===== src/rtl/lsu_align.sv =====
`default_nettype none
// ============================================================================
//  Module      : lsu_align
//  Description : Load/store alignment unit. Lane-shifts store data and byte
//                enables, extracts and extends load data, one access in flight.
//  Revision    : 1.0 - initial release
// ============================================================================
module lsu_align (
    input  logic        clk,
    input  logic        rst_n,
    input  logic        req_valid,
    output logic        req_ready,
    input  logic        req_we,
    input  logic [2:0]  req_funct3,
    input  logic [31:0] req_addr,
    input  logic [31:0] req_wdata,
    input  logic [4:0]  req_rd,
    output logic        mem_req_valid,
    input  logic        mem_req_ready,
    output logic [31:0] mem_addr,
    output logic        mem_we,
    output logic [3:0]  mem_be,
    output logic [31:0] mem_wdata,
    input  logic        mem_rsp_valid,
    input  logic [31:0] mem_rdata,
    output logic        rsp_valid,
    output logic [4:0]  rsp_rd,
    output logic [31:0] rsp_data,
    output logic        rsp_err
);

    typedef enum logic [1:0] {
        S_IDLE = 2'd0,
        S_REQ  = 2'd1,
        S_WAIT = 2'd2,
        S_DONE = 2'd3
    } state_t;

    state_t      r_state;
    state_t      w_state_next;

    logic        r_we;
    logic [2:0]  r_funct3;
    logic [1:0]  r_off;
    logic [4:0]  r_rd;

    logic        r_mem_req_valid;
    logic [31:0] r_mem_addr;
    logic        r_mem_we;
    logic [3:0]  r_mem_be;
    logic [31:0] r_mem_wdata;
    logic        r_rsp_valid;
    logic [4:0]  r_rsp_rd;
    logic [31:0] r_rsp_data;
    logic        r_rsp_err;

    logic        w_accept;
    logic        w_legal;
    logic        w_misalign;
    logic        w_bad;
    logic [3:0]  w_store_be;
    logic [31:0] w_store_data;
    logic [31:0] w_load_shifted;
    logic [31:0] w_load_data;

    assign req_ready = (r_state == S_IDLE);
    assign w_accept  = req_valid && req_ready;

    // Request decode works on the live request so the error path needs no extra cycle.
    always_comb begin
        w_legal      = 1'b0;
        w_misalign   = 1'b0;
        w_store_be   = 4'b1111;
        w_store_data = req_wdata;
        case (req_funct3)
            3'b000, 3'b001, 3'b010: w_legal = 1'b1;
            3'b100, 3'b101:         w_legal = !req_we;
            default:                w_legal = 1'b0;
        endcase
        case (req_funct3[1:0])
            2'b00: begin
                w_store_be   = 4'b0001 << req_addr[1:0];
                w_store_data = {4{req_wdata[7:0]}};
            end
            2'b01: begin
                w_misalign   = req_addr[0];
                w_store_be   = 4'b0011 << req_addr[1:0];
                w_store_data = {2{req_wdata[15:0]}};
            end
            default: begin
                w_misalign   = (req_addr[1:0] != 2'b00);
                w_store_be   = 4'b1111;
                w_store_data = req_wdata;
            end
        endcase
    end

    assign w_bad = !w_legal || w_misalign;

    always_comb begin
        w_load_shifted = mem_rdata >> {r_off, 3'b000};
        case (r_funct3[1:0])
            2'b00:   w_load_data = {{24{!r_funct3[2] && w_load_shifted[7]}},  w_load_shifted[7:0]};
            2'b01:   w_load_data = {{16{!r_funct3[2] && w_load_shifted[15]}}, w_load_shifted[15:0]};
            default: w_load_data = w_load_shifted;
        endcase
    end

    always_ff @(posedge clk or negedge rst_n) begin
        if (!rst_n) begin
            r_state <= S_IDLE;
        end else begin
            r_state <= w_state_next;
        end
    end

    always_comb begin
        w_state_next = r_state;
        case (r_state)
            S_IDLE: if (w_accept)      w_state_next = w_bad ? S_DONE : S_REQ;
            S_REQ:  if (mem_req_ready) w_state_next = r_we ? S_DONE : S_WAIT;
            S_WAIT: if (mem_rsp_valid) w_state_next = S_DONE;
            S_DONE:                    w_state_next = S_IDLE;
            default:                   w_state_next = S_IDLE;
        endcase
    end

    // Valid flags follow the next state so every output leaves a flop.
    always_ff @(posedge clk or negedge rst_n) begin
        if (!rst_n) begin
            r_we            <= 1'b0;
            r_funct3        <= 3'd0;
            r_off           <= 2'd0;
            r_rd            <= 5'd0;
            r_mem_req_valid <= 1'b0;
            r_mem_addr      <= 32'd0;
            r_mem_we        <= 1'b0;
            r_mem_be        <= 4'd0;
            r_mem_wdata     <= 32'd0;
            r_rsp_valid     <= 1'b0;
            r_rsp_rd        <= 5'd0;
            r_rsp_data      <= 32'd0;
            r_rsp_err       <= 1'b0;
        end else begin
            r_mem_req_valid <= (w_state_next == S_REQ);
            r_rsp_valid     <= (w_state_next == S_DONE);
            case (r_state)
                S_IDLE: begin
                    if (w_accept) begin
                        r_we     <= req_we;
                        r_funct3 <= req_funct3;
                        r_off    <= req_addr[1:0];
                        r_rd     <= req_rd;
                        if (w_bad) begin
                            r_rsp_err  <= 1'b1;
                            r_rsp_rd   <= req_we ? 5'd0 : req_rd;
                            r_rsp_data <= 32'd0;
                        end else begin
                            r_mem_addr  <= {req_addr[31:2], 2'b00};
                            r_mem_we    <= req_we;
                            r_mem_be    <= req_we ? w_store_be : 4'd0;
                            r_mem_wdata <= req_we ? w_store_data : 32'd0;
                        end
                    end
                end
                S_REQ: begin
                    if (mem_req_ready) begin
                        r_mem_addr  <= 32'd0;
                        r_mem_we    <= 1'b0;
                        r_mem_be    <= 4'd0;
                        r_mem_wdata <= 32'd0;
                    end
                end
                S_WAIT: begin
                    if (mem_rsp_valid) begin
                        r_rsp_data <= w_load_data;
                        r_rsp_rd   <= r_rd;
                    end
                end
                S_DONE: begin
                    r_rsp_data <= 32'd0;
                    r_rsp_rd   <= 5'd0;
                    r_rsp_err  <= 1'b0;
                end
                default: ;
            endcase
        end
    end

    assign mem_req_valid = r_mem_req_valid;
    assign mem_addr      = r_mem_addr;
    assign mem_we        = r_mem_we;
    assign mem_be        = r_mem_be;
    assign mem_wdata     = r_mem_wdata;
    assign rsp_valid     = r_rsp_valid;
    assign rsp_rd        = r_rsp_rd;
    assign rsp_data      = r_rsp_data;
    assign rsp_err       = r_rsp_err;

endmodule
`default_nettype wire


===== config.mk =====
export PLATFORM = asap7
export DESIGN_NAME = lsu_align
export DESIGN_NICKNAME = d
export VERILOG_FILES = /design/src/rtl/lsu_align.sv
export SDC_FILE = /design/constraint.sdc
export NUM_CORES = 1
export LEC_CHECK = 0
export BUFFER_PORTS_ARGS = -buffer_cell BUFx3_ASAP7_75t_R
export CORE_MARGIN = 0.5
export CORE_UTILIZATION = 53
export CORNER = BC
export DETAILED_ROUTE_END_ITERATION = 12
export GPL_TIMING_DRIVEN = 0
export PLACE_DENSITY_LB_ADDON = 0.2
export SYNTH_ARGS = -nofsm -noshare
export SYNTH_HDL_FRONTEND = slang
export SYNTH_SLANG_ARGS = --single-unit

===== constraint.sdc =====
# times in ps, capacitances in fF
create_clock -name clk -period 250 [get_ports clk]
set_input_delay 0 -clock clk [delete_from_list [all_inputs] [get_ports clk]]
set_output_delay 0 -clock clk [all_outputs]
set_load 1 [all_outputs]

==> flow_summary.html, run 1 <==
<table>
<tr><th>Metric</th><th>Value</th></tr>
<tr><th colspan="2">Power and ir drop</th></tr>
<tr><td>Largest vdd supply drop</td><td>0.00898 V</td></tr>
<tr><td>Clock share of power</td><td>0.206</td></tr>
<tr><td>Sw Pwr</td><td>0.00145 W</td></tr>
<tr><td>Pwr Density</td><td>between 20000 and 30000 nW/um2</td></tr>
<tr><td>Power share of the combinational group</td><td>0.534</td></tr>
<tr><td>Sequential share of power</td><td>0.260</td></tr>
<tr><td>Total power</td><td>0.00417 W</td></tr>
<tr><td>Internal</td><td>0.00273 W</td></tr>
<tr><td>Leak Pwr</td><td>83.2 nW</td></tr>
<tr><td>Share of total power consumed by net switching</td><td>0.347</td></tr>
<tr><th colspan="2">Placed design</th></tr>
<tr><td>Routability-driven placement congestion ratio</td><td>about 0.58</td></tr>
<tr><td>Detailed placer's ending HPWL</td><td>1620 um</td></tr>
<tr><td>Port Buffer Count</td><td>217</td></tr>
<tr><th colspan="2">GRT</th></tr>
<tr><td>GRT Resource Usage Total</td><td>0.164</td></tr>
<tr><td>M3 routing resource usage after global routing</td><td>0.352</td></tr>
<tr><td>M2 routing resource usage after global routing</td><td>0.334</td></tr>
<tr><td>Via count of the first global-routing pass</td><td>8638</td></tr>
<tr><td>M4 routing resource usage after global routing</td><td>0.0573</td></tr>
<tr><td>First-pass GRT wire length</td><td>a little over 4000 um</td></tr>
<tr><td>Most congested layer reported by global routing</td><td>M3</td></tr>
<tr><td>Largest net degree at the start of global routing</td><td>61</td></tr>
<tr><td>Global-route congestion overflow total</td><td>0</td></tr>
<tr><th colspan="2">Routing</th></tr>
<tr><td>First-iteration detailed-routing DRC count</td><td>261</td></tr>
<tr><td>Via count</td><td>10048</td></tr>
<tr><td>Routed len/inst</td><td>2.08 um</td></tr>
<tr><td>Antenna viol nets, final</td><td>0</td></tr>
<tr><td>Detailed Route WL</td><td>approximately 3100 um</td></tr>
<tr><td>1st-pass router iterations</td><td>4</td></tr>
<tr><td>Remaining routing DRC violations</td><td>0</td></tr>
<tr><td>Vias/cell</td><td>approximately 6.7</td></tr>
<tr><th colspan="2">Cells and area</th></tr>
<tr><td>Most used cells in the layout excluding fill and tap cells</td><td>BUFx2_ASAP7_75t_R (398), BUFx3_ASAP7_75t_R (228), AO21x1_ASAP7_75t_R (128)</td></tr>
<tr><td>Antenna diode count</td><td>0</td></tr>
<tr><td>Net count reported at finish</td><td>1499</td></tr>
<tr><td>Number of fill cells</td><td>566</td></tr>
<tr><td>Most common cell after layout, fill and taps aside</td><td>BUFx2_ASAP7_75t_R</td></tr>
<tr><td>Synthesis-to-layout area growth</td><td>65.5%</td></tr>
<tr><td>Ratio of cells with drive above 1 in the final layout</td><td>0.566</td></tr>
<tr><th colspan="2">Synthesis</th></tr>
<tr><td>Cell area after synthesis</td><td>between 90 and 100 um2</td></tr>
<tr><td>Syn Area/Cell</td><td>between 0.1 and 0.15 um2</td></tr>
<tr><td>Top FF cell, synth</td><td>DFFASRHQNx1_ASAP7_75t_R</td></tr>
<tr><td>Distinct cells, synth</td><td>32</td></tr>
<tr><td>Sequential-to-total area share from yosys stat</td><td>0.498</td></tr>
<tr><td>Synth top area cells</td><td>DFFASRHQNx1_ASAP7_75t_R (50%), AO21x1_ASAP7_75t_R (12%), INVx1_ASAP7_75t_R (6.0%), AND2x2_ASAP7_75t_R (5.8%), AO22x1_ASAP7_75t_R (3.9%)</td></tr>
<tr><td>Leading area contributor after synthesis</td><td>DFFASRHQNx1_ASAP7_75t_R</td></tr>
<tr><td>Cells after Synth</td><td>~660</td></tr>
<tr><td>Ys async rst share</td><td>1.00</td></tr>
<tr><td>Yosys warning total</td><td>1</td></tr>
<tr><td>Synthesized flop and latch total</td><td>120</td></tr>
<tr><td>Area share of the largest cell type after synthesis</td><td>0.498</td></tr>
<tr><th colspan="2">Critical path</th></tr>
<tr><td>Buf+Inv Stages, Crit Path</td><td>4</td></tr>
<tr><td>Critical Path Slowest Stage Cell</td><td>DFFASRHQNx1_ASAP7_75t_R</td></tr>
<tr><td>Largest stage delay on the critical path</td><td>roughly 53 ps</td></tr>
<tr><td>Critical path endpoint category</td><td>register</td></tr>
<tr><td>Crit path kind</td><td>register to register</td></tr>
<tr><td>WP data required</td><td>297 ps</td></tr>
<tr><td>CP Max Fanout</td><td>10</td></tr>
<tr><td>Arrival time worst endpoint</td><td>278 ps</td></tr>
<tr><td>Gate family responsible for the most delay along the worst path</td><td>buffers and inverters</td></tr>
<tr><td>Element type at the critical path start</td><td>register</td></tr>
<tr><td>Cells along the critical path</td><td>AND3x1, BUFx4f, AO32x1, BUFx3, AND3x1, BUFx2, AO21x1, BUFx2</td></tr>
<tr><th colspan="2">STA</th></tr>
<tr><td>Fmax achieved</td><td>4330 MHz</td></tr>
<tr><td>Time the final worst path needs with I/O delays and setup</td><td>231 ps</td></tr>
<tr><td>Number of max-slew violations in the final report</td><td>0</td></tr>
<tr><td>Post-route clock period utilization</td><td>0.923</td></tr>
<tr><td>Worst slew margin relative to its limit</td><td>0.632</td></tr>
<tr><td>Total negative slack for setup checks</td><td>0 ps</td></tr>
<tr><td>Pin slew with the least headroom to its limit</td><td>118 ps</td></tr>
<tr><td>Max Clock Skew</td><td>3.15 ps</td></tr>
<tr><td>Final setup vio count</td><td>0</td></tr>
<tr><td>Final hold violation count</td><td>0</td></tr>
<tr><td>RSZ-0062 raised after global routing</td><td>no</td></tr>
<tr><th colspan="2">Clock tree</th></tr>
<tr><td>Clock latency at the later pin of the worst-skew pair</td><td>62 ps</td></tr>
<tr><td>Number of buffers on the longest clock path</td><td>2</td></tr>
<tr><td>Buffer type at the clock tree root</td><td>BUFx4_ASAP7_75t_R</td></tr>
<tr><td>Clock tree from TritonCTS</td><td>built</td></tr>
<tr><td>Clock-pin slew reported for the worst setup and hold paths after clock tree synthesis</td><td>11 ps</td></tr>
<tr><td>Clock sink count</td><td>120</td></tr>
<tr><td>Number of buffers added by the clock tree synthesis step</td><td>17</td></tr>
<tr><td>Post_cts resized</td><td>0</td></tr>
<tr><td>Max H-tree Level</td><td>4</td></tr>
<tr><th colspan="2">Floorplan</th></tr>
<tr><td>Die Outline Area</td><td>200 um2</td></tr>
<tr><td>Placement row count</td><td>48</td></tr>
<tr><td>Area of the core region</td><td>169 um2</td></tr>
<tr><td>Effective utilization at floorplan</td><td>0.540</td></tr>
<tr><td>Die span in y</td><td>14.1 um</td></tr>
<tr><td>I/O pins</td><td>220</td></tr>
<tr><td>Horizontal die dimension</td><td>between 10 and 15 um</td></tr>
<tr><th colspan="2">Flow run</th></tr>
<tr><td>Total of max-cap violations</td><td>0</td></tr>
<tr><th colspan="2">Status</th></tr>
<tr><td>Status</td><td>complete, no violations</td></tr>
<tr><th colspan="2">Min path</th></tr>
<tr><td>Path class of the lowest-slack min-delay path</td><td>input port to register</td></tr>
</table>
power groups by stage:
stage | combinational, W | clock (W) | sequential (W)
after floorplan | 0.00124 | 0 | 0.00107
after global placement | 0.00178 | 0 | 0.00108
after detailed placement | 0.00179 | 0 | 0.00108
after CTS | 0.00205 | 0.000856 | 0.00107
after global routing | 0.00230 | 0.000885 | 0.00109
final | 0.00223 | 0.000859 | 0.00108
synth_stat cells, types with 4 or more instances:
library cell / count
AO22x1_ASAP7_75t_R: 27
NAND2x1_ASAP7_75t_R: 8
OA211x2_ASAP7_75t_R: 18
OA21x2_ASAP7_75t_R: 10
AO21x1_ASAP7_75t_R: 128
AND3x1_ASAP7_75t_R: 40
NOR2x1_ASAP7_75t_R: 6
DFFASRHQNx1_ASAP7_75t_R: 120
AOI21x1_ASAP7_75t_R: 8
AND2x2_ASAP7_75t_R: 61
BUFx6f_ASAP7_75t_R: 4
INVx1_ASAP7_75t_R: 125
AO221x2_ASAP7_75t_R: 17
OR2x2_ASAP7_75t_R: 17
BUFx2_ASAP7_75t_R: 28
OAI21x1_ASAP7_75t_R: 9
AO32x1_ASAP7_75t_R: 7
BUFx3_ASAP7_75t_R: 11
through the flow:
step	cell area [um2]	util	cells	hold slack [ps]	worst slack [ps]
5_1_grt	151	0.893	1497	1.10	12.8
2_1_floorplan	96.7	-	782	-16.9	62.9
3_3_place_gp	118	0.699	1095	17.0	45.6
6_report	151	0.893	1497	1.65	19.2
4_1_cts	141	0.833	1356	-34.7	29.8
3_5_place_dp	119	0.703	1097	-3.86	45.4
final cells by class:
| type | count | area, um2 | share of cell area |
|---|---|---|---|
| tap | 96 | 2.80 | 0.0185 |
| clock buffer | 23 | 4.61 | 0.0305 |
| timing repair buffer | 588 | 46.5 | 0.308 |
| tie | 122 | 5.34 | 0.0353 |
| inverter | 128 | 5.66 | 0.0374 |
| sequential | 120 | 45.5 | 0.301 |
| multi-input combinational | 367 | 36.4 | 0.240 |
| buffer | 45 | 3.82 | 0.0253 |
| clock inverter | 8 | 0.685 | 0.00453 |
repair_timing:
action / CTS / global route
hold endpoints to repair: 237 / 76
endpoints found under the setup margin: 0 / 0
hold buffers: 228 / 141
setup buffers: 0 / 0
path summary, 6_finish.rpt:
kind / cells after the start / to / from / slack (ps)
min in group asynchronous: 7 / rsp_data[28] / rst_n / 6
max reg2reg: 8 / mem_addr[8] / r_state[0] / 19
max: 8 / mem_addr[8] / r_state[0] / 19
max in group asynchronous: 8 / mem_addr[31] / rst_n / 174
min: 6 / r_funct3[2] / req_funct3[2] / 2
min reg2reg: 2 / rsp_err / rsp_err / 48
per-layer routing:
layer | vias up | wire length, um
M1 | 3527 | -
M6 | 0 | 0
M7 | - | 0
M3 | 1134 | 1680
M2 | 5172 | 799
M4 | 215 | 463
M5 | 0 | 174
flip-flops by register name, indices dropped and copies added (netlist names), 2 cells and up:
signal,cells
mem_be,4
rsp_rd,5
mem_wdata,32
r_funct3,3
r_rd,5
mem_addr,30
r_off,2
r_state,2
rsp_data,32
cell families (layout without fill, tap and decap cells):
logic type	Yosys count	count (layout)	share of synthesized area
other	2	122	0.000957
and+or+nand+nor	139	139	0.136
buffers and inverters	173	792	0.104
DFF	120	120	0.498
AOI/OAI and AO/OA	228	228	0.262
worst reg2reg max path, stage delays in order (launching register included):
cell and delay, ps:
DFFASRHQNx1_ASAP7_75t_R 53, AND3x1_ASAP7_75t_R 25, BUFx4f_ASAP7_75t_R 19, AO32x1_ASAP7_75t_R 32, BUFx3_ASAP7_75t_R 26, AND3x1_ASAP7_75t_R 22
BUFx2_ASAP7_75t_R 15, AO21x1_ASAP7_75t_R 13, BUFx2_ASAP7_75t_R 14
(Power assumes the default switching activity.)
==> run 2: changes to the inputs <==
--- a/config.mk
+++ b/config.mk
@@ -6,8 +6,10 @@
 export NUM_CORES = 1
 export LEC_CHECK = 0
 export BUFFER_PORTS_ARGS = -buffer_cell BUFx3_ASAP7_75t_R
+export CELL_PAD_IN_SITES_DETAIL_PLACEMENT = 1
+export CELL_PAD_IN_SITES_GLOBAL_PLACEMENT = 1
 export CORE_MARGIN = 0.5
-export CORE_UTILIZATION = 53
+export CORE_UTILIZATION = 41
 export CORNER = BC
 export DETAILED_ROUTE_END_ITERATION = 12
 export GPL_TIMING_DRIVEN = 0
==> run 2 against run 1 <==
Routed wire length grew 15%. Cell count is 0.80% higher. Count of clock-buffer cells in the layout is 4 lower. Die area rose by 27%. Global-route usage is 1.7 points lower. Sequential power hardly changed. First-iteration DRC count shrank 30%. Largest cell class unchanged. Sequential share of layout area increased by 0.064 points. Highest routed layer unchanged. Cell area fell by 0.21%. Power decreased by 1.3%. Utilization fell by 21 points. Critical endpoint is now rsp_data[26].
==> flow_summary.html, run 2 (synthesis gave the netlist of run 1 again) <==
<table>
<tr><th>Metric</th><th>Value</th></tr>
<tr><th colspan="2">Floorplan</th></tr>
<tr><td>Die Outline Area</td><td>254 um2 (+27%)</td></tr>
<tr><td>I/O pins</td><td>220 (unchanged)</td></tr>
<tr><td>Placement row count</td><td>55 (+15%)</td></tr>
<tr><td>Die span in y</td><td>15.9 um (+13%)</td></tr>
<tr><td>Area of the core region</td><td>221 um2 (+30%)</td></tr>
<tr><td>Horizontal die dimension</td><td>15.9 um (+13%)</td></tr>
<tr><td>Effective utilization at floorplan</td><td>0.415 (-0.125)</td></tr>
<tr><th colspan="2">GRT</th></tr>
<tr><td>Global-route congestion overflow total</td><td>0 (unchanged)</td></tr>
<tr><td>M3 routing resource usage after global routing</td><td>0.326 (-0.0260)</td></tr>
<tr><td>GRT Resource Usage Total</td><td>0.148 (-0.0165)</td></tr>
<tr><td>Via count of the first global-routing pass</td><td>8964 (+3.8%)</td></tr>
<tr><td>First-pass GRT wire length</td><td>4600 um (+12%)</td></tr>
<tr><td>M2 routing resource usage after global routing</td><td>0.300 (-0.0338)</td></tr>
<tr><td>M4 routing resource usage after global routing</td><td>0.0498 (-0.00756)</td></tr>
<tr><td>Most congested layer reported by global routing</td><td>M3</td></tr>
<tr><td>Largest net degree at the start of global routing</td><td>58 (-4.9%)</td></tr>
<tr><th colspan="2">Cells and area</th></tr>
<tr><td>Number of cells in the finished layout apart from fillers</td><td>1509 (+0.80%)</td></tr>
<tr><td>Number of fill cells</td><td>1870 (+230%)</td></tr>
<tr><td>Footprint of the flip-flops and latches</td><td>45.5 um2 (unchanged)</td></tr>
<tr><td>Antenna diode count</td><td>0 (unchanged)</td></tr>
<tr><td>Most used cells in the layout excluding fill and tap cells</td><td>BUFx2_ASAP7_75t_R (395), BUFx3_ASAP7_75t_R (228), AO21x1_ASAP7_75t_R (128)</td></tr>
<tr><td>Net count reported at finish</td><td>1496 (-0.20%)</td></tr>
<tr><td>Synthesis-to-layout area growth</td><td>65.1%</td></tr>
<tr><td>Combined area of the multi-input logic cells</td><td>36.4 um2 (unchanged)</td></tr>
<tr><td>Ratio of cells with drive above 1 in the final layout</td><td>0.565 (-0.000620)</td></tr>
<tr><td>Most common cell after layout, fill and taps aside</td><td>BUFx2_ASAP7_75t_R</td></tr>
<tr><th colspan="2">Critical path</th></tr>
<tr><td>Crit path kind</td><td>register to register</td></tr>
<tr><td>Cells along the critical path</td><td>BUFx3, INVx2, AND3x1, AND3x1, AND2x2, AO221x2, BUFx2</td></tr>
<tr><td>Buf+Inv Stages, Crit Path</td><td>3 (-1)</td></tr>
<tr><td>CP Max Fanout</td><td>10 (unchanged)</td></tr>
<tr><td>Cell with the most instances on the worst path</td><td>AND3x1_ASAP7_75t_R</td></tr>
<tr><td>Endpoint of the worst register-to-register path</td><td>rsp_data[26]</td></tr>
<tr><td>Element type at the critical path start</td><td>register</td></tr>
<tr><td>Launch instance of the worst register-to-register path</td><td>r_state[1]</td></tr>
<tr><td>Critical Path Slowest Stage Cell</td><td>DFFASRHQNx1_ASAP7_75t_R</td></tr>
<tr><td>Setup slack, reg-to-reg</td><td>19 ps (about the same)</td></tr>
<tr><td>Gate family responsible for the most delay along the worst path</td><td>simple AND/OR/NAND/NOR gates</td></tr>
<tr><td>Critical path endpoint category</td><td>register</td></tr>
<tr><td>Largest stage delay on the critical path</td><td>43 ps (-10 ps)</td></tr>
<tr><td>Arrival time worst endpoint</td><td>277 ps (about the same)</td></tr>
<tr><td>WP data required</td><td>296 ps (about the same)</td></tr>
<tr><td>Cell count of the worst reg-to-reg path</td><td>7 (-1)</td></tr>
<tr><th colspan="2">STA</th></tr>
<tr><td>Final setup vio count</td><td>0 (unchanged)</td></tr>
<tr><td>RSZ-0062 raised after global routing</td><td>no</td></tr>
<tr><td>Fmax achieved</td><td>4330 MHz (about the same)</td></tr>
<tr><td>Number of max-slew violations in the final report</td><td>0 (unchanged)</td></tr>
<tr><td>Pin slew with the least headroom to its limit</td><td>103 ps (-15.3 ps)</td></tr>
<tr><td>Max Clock Skew</td><td>3.16 ps (+0.00950 ps)</td></tr>
<tr><td>Post-route clock period utilization</td><td>0.924 (about the same)</td></tr>
<tr><td>Time the final worst path needs with I/O delays and setup</td><td>231 ps (+0.226 ps)</td></tr>
<tr><td>Total negative slack for setup checks</td><td>0 ps (unchanged)</td></tr>
<tr><td>Final hold violation count</td><td>0 (unchanged)</td></tr>
<tr><td>Final worst hold slack</td><td>0.463 ps (-1.18 ps)</td></tr>
<tr><td>Worst slew margin relative to its limit</td><td>0.680 (+0.0479)</td></tr>
<tr><th colspan="2">Routing</th></tr>
<tr><td>Antenna viol nets, final</td><td>0 (unchanged)</td></tr>
<tr><td>1st-pass router iterations</td><td>4 (unchanged)</td></tr>
<tr><td>Routed len/inst</td><td>2.38 um (+14%)</td></tr>
<tr><td>Remaining routing DRC violations</td><td>0 (unchanged)</td></tr>
<tr><td>Vias/cell</td><td>6.52 (-2.8%)</td></tr>
<tr><td>Via count</td><td>9844 (-2.0%)</td></tr>
<tr><td>Detailed Route WL</td><td>3590 um (+15%)</td></tr>
<tr><td>First-iteration detailed-routing DRC count</td><td>182 (-30%)</td></tr>
<tr><th colspan="2">Clock tree</th></tr>
<tr><td>Clock-pin slew reported for the worst setup and hold paths after clock tree synthesis</td><td>12 ps (about the same)</td></tr>
<tr><td>Clock latency at the later pin of the worst-skew pair</td><td>61 ps (about the same)</td></tr>
<tr><td>Number of buffers on the longest clock path</td><td>2 (unchanged)</td></tr>
<tr><td>Buffer type at the clock tree root</td><td>BUFx4_ASAP7_75t_R</td></tr>
<tr><td>Number of buffers added by the clock tree synthesis step</td><td>17 (unchanged)</td></tr>
<tr><td>Post_cts resized</td><td>0 (unchanged)</td></tr>
<tr><td>Number of buffers inserted to repair setup after CTS</td><td>0 (unchanged)</td></tr>
<tr><td>Clock sink count</td><td>120 (unchanged)</td></tr>
<tr><td>Max H-tree Level</td><td>4 (unchanged)</td></tr>
<tr><td>Hold buffer count at CTS</td><td>232 (+1.8%)</td></tr>
<tr><td>Clock tree from TritonCTS</td><td>built</td></tr>
<tr><th colspan="2">Power and ir drop</th></tr>
<tr><td>Leak Pwr</td><td>82.3 nW (-1.1%)</td></tr>
<tr><td>Pwr Density</td><td>27300 nW/um2 (-1.1%)</td></tr>
<tr><td>Largest vdd supply drop</td><td>0.00830 V (-7.6%)</td></tr>
<tr><th colspan="2">Placed design</th></tr>
<tr><td>Port Buffer Count</td><td>217 (unchanged)</td></tr>
<tr><td>Routability-driven placement congestion ratio</td><td>0.555 (-3.7%)</td></tr>
<tr><td>Detailed placer's ending HPWL</td><td>1830 um (+13%)</td></tr>
<tr><td>Cell count after placement</td><td>1111 (+1.3%)</td></tr>
<tr><th colspan="2">Min path</th></tr>
<tr><td>Hold path endpoint</td><td>rsp_data[10]</td></tr>
<tr><td>Path class of the lowest-slack min-delay path</td><td>input port to register</td></tr>
<tr><td>Origin of the worst min-delay path</td><td>mem_rsp_valid</td></tr>
<tr><td>Worst Hold Path Cells</td><td>5 (-1)</td></tr>
<tr><th colspan="2">Flow run</th></tr>
<tr><td>Total of max-cap violations</td><td>0 (unchanged)</td></tr>
<tr><th colspan="2">Status</th></tr>
<tr><td>Status</td><td>complete, no violations</td></tr>
</table>
## run 2: cell types whose count changed in the layout (fill, tap and decap cells not counted)
| cell | change |
|---|---|
| INVx5_ASAP7_75t_R | +4 |
| BUFx8_ASAP7_75t_R | +1 |
| INVx3_ASAP7_75t_R | +1 |
| BUFx12_ASAP7_75t_R | -5 |
| BUFx2_ASAP7_75t_R | -3 |
## run 2: final cells by class
cell class                      instances  share of cell area
Timing Repair Buffer                  585               0.307
Sequential cell                       120               0.301
Multi-Input combinational cell        367               0.241
Inverter                              128              0.0375
Tie cell                              122              0.0353
Buffer                                 45              0.0253
Clock buffer                           19              0.0240
Tap cell                              110              0.0212
Clock inverter                         13             0.00773
## run 2: how the worst max path moves through the flow
stage,cells past startpoint,slack [ps],to,from
floorplan,8,63,rsp_data[26],r_state[0]
global route,7,14,rsp_data[26],r_state[1]
detailed placement,6,40,rsp_data[28],r_state[1]
CTS,7,24,rsp_data[26],r_state[1]
global placement,6,43,rsp_data[26],r_state[1]
finish,7,19,rsp_data[26],r_state[1]
## run 2: per-layer routing
| metal | share of wire | routed length [um] | vias to the layer above |
|---|---|---|---|
| M7 | 0 | 0 | - |
| M6 | 0 | 0 | 0 |
| M5 | 0.054 | 193 | 0 |
| M4 | 0.11 | 396 | 180 |
| M3 | 0.53 | 1900 | 860 |
| M2 | 0.30 | 1090 | 5282 |
| M1 | - | - | 3522 |
## run 2: power by group
part	total, W	switching, W	internal (W)
logic	0.00224	0.00104	0.00121
registers	0.00109	0.000112	0.000978
clock network	0.000785	0.000352	0.000433
total	0.00412	0.00150	0.00262
## run 2: per-stage QoR
| step | worst slack, ps | total power, W | util | instance area [um2] |
|---|---|---|---|---|
| finish | 19.0 | 0.00412 | 0.685 | 151 |
| CTS | 23.8 | 0.00394 | 0.640 | 141 |
| global route | 13.9 | 0.00423 | 0.685 | 151 |
| global placement | 42.9 | 0.00287 | 0.539 | 119 |
| detailed placement | 40.4 | 0.00290 | 0.542 | 119 |
| floorplan | 62.9 | 0.00231 | - | 96.7 |
## run 2: worst reg2reg max path, delay by kind of cell (launching register included)
kind	cells	stage delay, ps
flops	1	43
buf+inv	3	50
simple gates	3	97
compound gates	1	27
==> run 3: changes to the inputs <==
--- a/config.mk
+++ b/config.mk
@@ -13,7 +13,7 @@
 export CORNER = BC
 export DETAILED_ROUTE_END_ITERATION = 12
 export GPL_TIMING_DRIVEN = 0
-export PLACE_DENSITY_LB_ADDON = 0.2
+export PLACE_DENSITY_LB_ADDON = 0.1
 export SYNTH_ARGS = -nofsm -noshare
 export SYNTH_HDL_FRONTEND = slang
 export SYNTH_SLANG_ARGS = --single-unit
==> run 3 against run 2 <==
The flow now finishes with violations (hold timing). Critical path depth is 1 higher. Via count is 0.53% higher. Maximum frequency is 0.65% lower. Register-to-register slack hardly changed. Global-route usage is 0.38 points lower. Combinational power hardly changed. Clock power is 11% higher. Die area stayed put.
==> flow_summary.html, run 3 (synthesis gave the netlist of run 1 again) <==
<table>
<tr><th>Metric</th><th>Value</th></tr>
<tr><th colspan="2">Cells and area</th></tr>
<tr><td>Antenna diode count</td><td>0 (unchanged)</td></tr>
<tr><td>Net count reported at finish</td><td>1502 (+0.40%)</td></tr>
<tr><td>Synthesis-to-layout area growth</td><td>66.7%</td></tr>
<tr><td>Final instance area</td><td>152 um2 (+0.97%)</td></tr>
<tr><td>Utilization after layout</td><td>0.691 (+0.00661)</td></tr>
<tr><td>Ratio of cells with drive above 1 in the final layout</td><td>0.567 (+0.00186)</td></tr>
<tr><td>Footprint of the flip-flops and latches</td><td>45.5 um2 (unchanged)</td></tr>
<tr><td>Number of fill cells</td><td>1914 (+2.4%)</td></tr>
<tr><td>Most common cell after layout, fill and taps aside</td><td>BUFx2_ASAP7_75t_R</td></tr>
<tr><td>Most used cells in the layout excluding fill and tap cells</td><td>BUFx2_ASAP7_75t_R (400), BUFx3_ASAP7_75t_R (228), AO21x1_ASAP7_75t_R (128)</td></tr>
<tr><td>Combined area of the multi-input logic cells</td><td>36.4 um2 (unchanged)</td></tr>
<tr><th colspan="2">Power and ir drop</th></tr>
<tr><td>Largest vdd supply drop</td><td>0.00804 V (-3.1%)</td></tr>
<tr><td>Pwr Density</td><td>27600 nW/um2 (+1.4%)</td></tr>
<tr><td>Leak Pwr</td><td>83.4 nW (+1.3%)</td></tr>
<tr><td>Total power</td><td>0.00421 W (+2.3%)</td></tr>
<tr><th colspan="2">Clock tree</th></tr>
<tr><td>Max H-tree Level</td><td>4 (unchanged)</td></tr>
<tr><td>Clock sink count</td><td>120 (unchanged)</td></tr>
<tr><td>Buffer type at the clock tree root</td><td>BUFx4_ASAP7_75t_R</td></tr>
<tr><td>Clock-pin slew reported for the worst setup and hold paths after clock tree synthesis</td><td>12 ps (about the same)</td></tr>
<tr><td>Clock latency at the later pin of the worst-skew pair</td><td>61 ps (about the same)</td></tr>
<tr><td>Number of buffers on the longest clock path</td><td>2 (unchanged)</td></tr>
<tr><td>Clock tree from TritonCTS</td><td>built</td></tr>
<tr><td>Number of buffers added by the clock tree synthesis step</td><td>17 (unchanged)</td></tr>
<tr><td>Number of buffers inserted to repair setup after CTS</td><td>0 (unchanged)</td></tr>
<tr><th colspan="2">Flow run</th></tr>
<tr><td>Total of max-cap violations</td><td>0 (unchanged)</td></tr>
<tr><th colspan="2">STA</th></tr>
<tr><td>Number of max-slew violations in the final report</td><td>0 (unchanged)</td></tr>
<tr><td>Time the final worst path needs with I/O delays and setup</td><td>233 ps (+1.50 ps)</td></tr>
<tr><td>Final hold violation count</td><td>4 (+4)</td></tr>
<tr><td>Total negative slack for setup checks</td><td>0 ps (unchanged)</td></tr>
<tr><td>Final setup vio count</td><td>0 (unchanged)</td></tr>
<tr><td>Fmax achieved</td><td>4300 MHz (-0.65%)</td></tr>
<tr><td>Post-route clock period utilization</td><td>0.930 (+0.00600)</td></tr>
<tr><td>Max Clock Skew</td><td>3.02 ps (-0.135 ps)</td></tr>
<tr><td>Min setup slack post-route</td><td>17.5 ps (-1.50 ps)</td></tr>
<tr><td>Final worst hold slack</td><td>-0.428 ps (-0.891 ps)</td></tr>
<tr><td>Pin slew with the least headroom to its limit</td><td>111 ps (+8.83 ps)</td></tr>
<tr><td>Worst slew margin relative to its limit</td><td>0.652 (-0.0276)</td></tr>
<tr><td>RSZ-0062 raised after global routing</td><td>no</td></tr>
<tr><th colspan="2">Floorplan</th></tr>
<tr><td>Placement row count</td><td>55 (unchanged)</td></tr>
<tr><td>Horizontal die dimension</td><td>15.9 um (unchanged)</td></tr>
<tr><td>Die Outline Area</td><td>254 um2 (unchanged)</td></tr>
<tr><td>Area of the core region</td><td>221 um2 (unchanged)</td></tr>
<tr><td>Effective utilization at floorplan</td><td>0.415 (unchanged)</td></tr>
<tr><td>Die span in y</td><td>15.9 um (unchanged)</td></tr>
<tr><td>I/O pins</td><td>220 (unchanged)</td></tr>
<tr><th colspan="2">Critical path</th></tr>
<tr><td>CP Max Fanout</td><td>10 (unchanged)</td></tr>
<tr><td>Arrival time worst endpoint</td><td>280 ps (+2 ps)</td></tr>
<tr><td>Critical path endpoint category</td><td>register</td></tr>
<tr><td>Gate family responsible for the most delay along the worst path</td><td>buffers and inverters</td></tr>
<tr><td>Critical Path Slowest Stage Cell</td><td>DFFASRHQNx1_ASAP7_75t_R</td></tr>
<tr><td>Crit path kind</td><td>register to register</td></tr>
<tr><td>Element type at the critical path start</td><td>register</td></tr>
<tr><td>Cells along the critical path</td><td>AND3x1, BUFx4f, AO32x1, BUFx3, AND3x1, BUFx2, AO21x1, BUFx2</td></tr>
<tr><td>Buf+Inv Stages, Crit Path</td><td>4 (+1)</td></tr>
<tr><td>Largest stage delay on the critical path</td><td>54 ps (+11 ps)</td></tr>
<tr><td>WP data required</td><td>297 ps (about the same)</td></tr>
<tr><th colspan="2">Routing</th></tr>
<tr><td>Routed len/inst</td><td>2.35 um (-1.3%)</td></tr>
<tr><td>First-iteration detailed-routing DRC count</td><td>217 (+19%)</td></tr>
<tr><td>Via count</td><td>9896 (+0.53%)</td></tr>
<tr><td>1st-pass router iterations</td><td>4 (unchanged)</td></tr>
<tr><td>Detailed Route WL</td><td>3550 um (-0.92%)</td></tr>
<tr><td>Vias/cell</td><td>6.53 (+0.13%)</td></tr>
<tr><td>Antenna viol nets, final</td><td>0 (unchanged)</td></tr>
<tr><td>Remaining routing DRC violations</td><td>0 (unchanged)</td></tr>
<tr><th colspan="2">Placed design</th></tr>
<tr><td>Worst slack at placement</td><td>43.1 ps (+2.69 ps)</td></tr>
<tr><td>Routability-driven placement congestion ratio</td><td>0.543 (-2.0%)</td></tr>
<tr><td>Port Buffer Count</td><td>217 (unchanged)</td></tr>
<tr><td>Placed Area</td><td>119 um2 (unchanged)</td></tr>
<tr><td>Detailed placer's ending HPWL</td><td>1830 um (-0.16%)</td></tr>
<tr><th colspan="2">Status</th></tr>
<tr><td>Violations in the final reports</td><td>hold timing</td></tr>
<tr><td>Status</td><td>finished with violations</td></tr>
<tr><th colspan="2">GRT</th></tr>
<tr><td>Global-route congestion overflow total</td><td>0 (unchanged)</td></tr>
<tr><td>Via count of the first global-routing pass</td><td>8763 (-2.2%)</td></tr>
<tr><td>GRT Resource Usage Total</td><td>0.144 (-0.00382)</td></tr>
<tr><td>Largest net degree at the start of global routing</td><td>55 (-5.2%)</td></tr>
<tr><td>First-pass GRT wire length</td><td>4490 um (-2.4%)</td></tr>
<tr><th colspan="2">Min path</th></tr>
<tr><td>Path class of the lowest-slack min-delay path</td><td>input port to register</td></tr>
</table>
## run 3: changes by cell type in the layout (fill, tap and decap cells not counted)
cell,delta
BUFx12_ASAP7_75t_R,+3
BUFx2_ASAP7_75t_R,+5
BUFx8_ASAP7_75t_R,+1
CKINVDCx5p33_ASAP7_75t_R,+2
INVx3_ASAP7_75t_R,-3
INVx5_ASAP7_75t_R,-2
## run 3: area by class of cell
| type | count | area share |
|---|---|---|
| well taps | 110 | 0.0210 |
| clock inverters | 10 | 0.00909 |
| plain buffers | 45 | 0.0251 |
| clock buffers | 22 | 0.0290 |
| multi-input cells | 367 | 0.239 |
| repair buffers | 591 | 0.307 |
| flip-flops and latches | 120 | 0.298 |
| inverters | 128 | 0.0371 |
| tie cells | 122 | 0.0350 |
## run 3: worst paths after layout
check,slack [ps],cells after the start,end,start
setup / recovery,17,8,mem_addr[30],r_state[0]
hold reg to reg,49,2,rsp_data[13],rsp_data[13]
min in group asynchronous,9,6,mem_addr[18],rst_n
hold / removal,-0.4,5,rsp_data[8],mem_rsp_valid
max in group asynchronous,125,8,mem_addr[12],rst_n
setup reg to reg,17,8,mem_addr[30],r_state[0]
## run 3: worst min-delay path, delay by kind of cell
kind,cells,cell delay (ps)
buf+inv,2,24
compound gates,2,22
simple gates,1,25
## run 3: layer usage
layer	vias to the layer above	wire, um	global-route usage
M7	-	0	0
M6	0	0	0
M5	2	146	0.0376
M4	174	387	0.0441
M3	831	1890	0.318
M2	5355	1130	0.300
M1	3534	-	-
## run 3: power breakdown
| part | switching [W] | internal [W] |
|---|---|---|
| logic | 0.00103 | 0.00122 |
| clock network | 0.000354 | 0.000521 |
| registers | 0.000110 | 0.000978 |
## run 3: repair_timing
action / in CTS / in global routing
gates resized for setup: 0 / 0
hold buffers: 229 / 143
hold endpoints to repair: 183 / 75
## run 3: through the flow
stage / hold slack, ps / cells
finish: -0.428 / 1515
detailed placement: 8.59 / 1111
CTS: -35.5 / 1372
global route: 1.00 / 1515
global placement: 17.2 / 1109
floorplan: -16.9 / 782
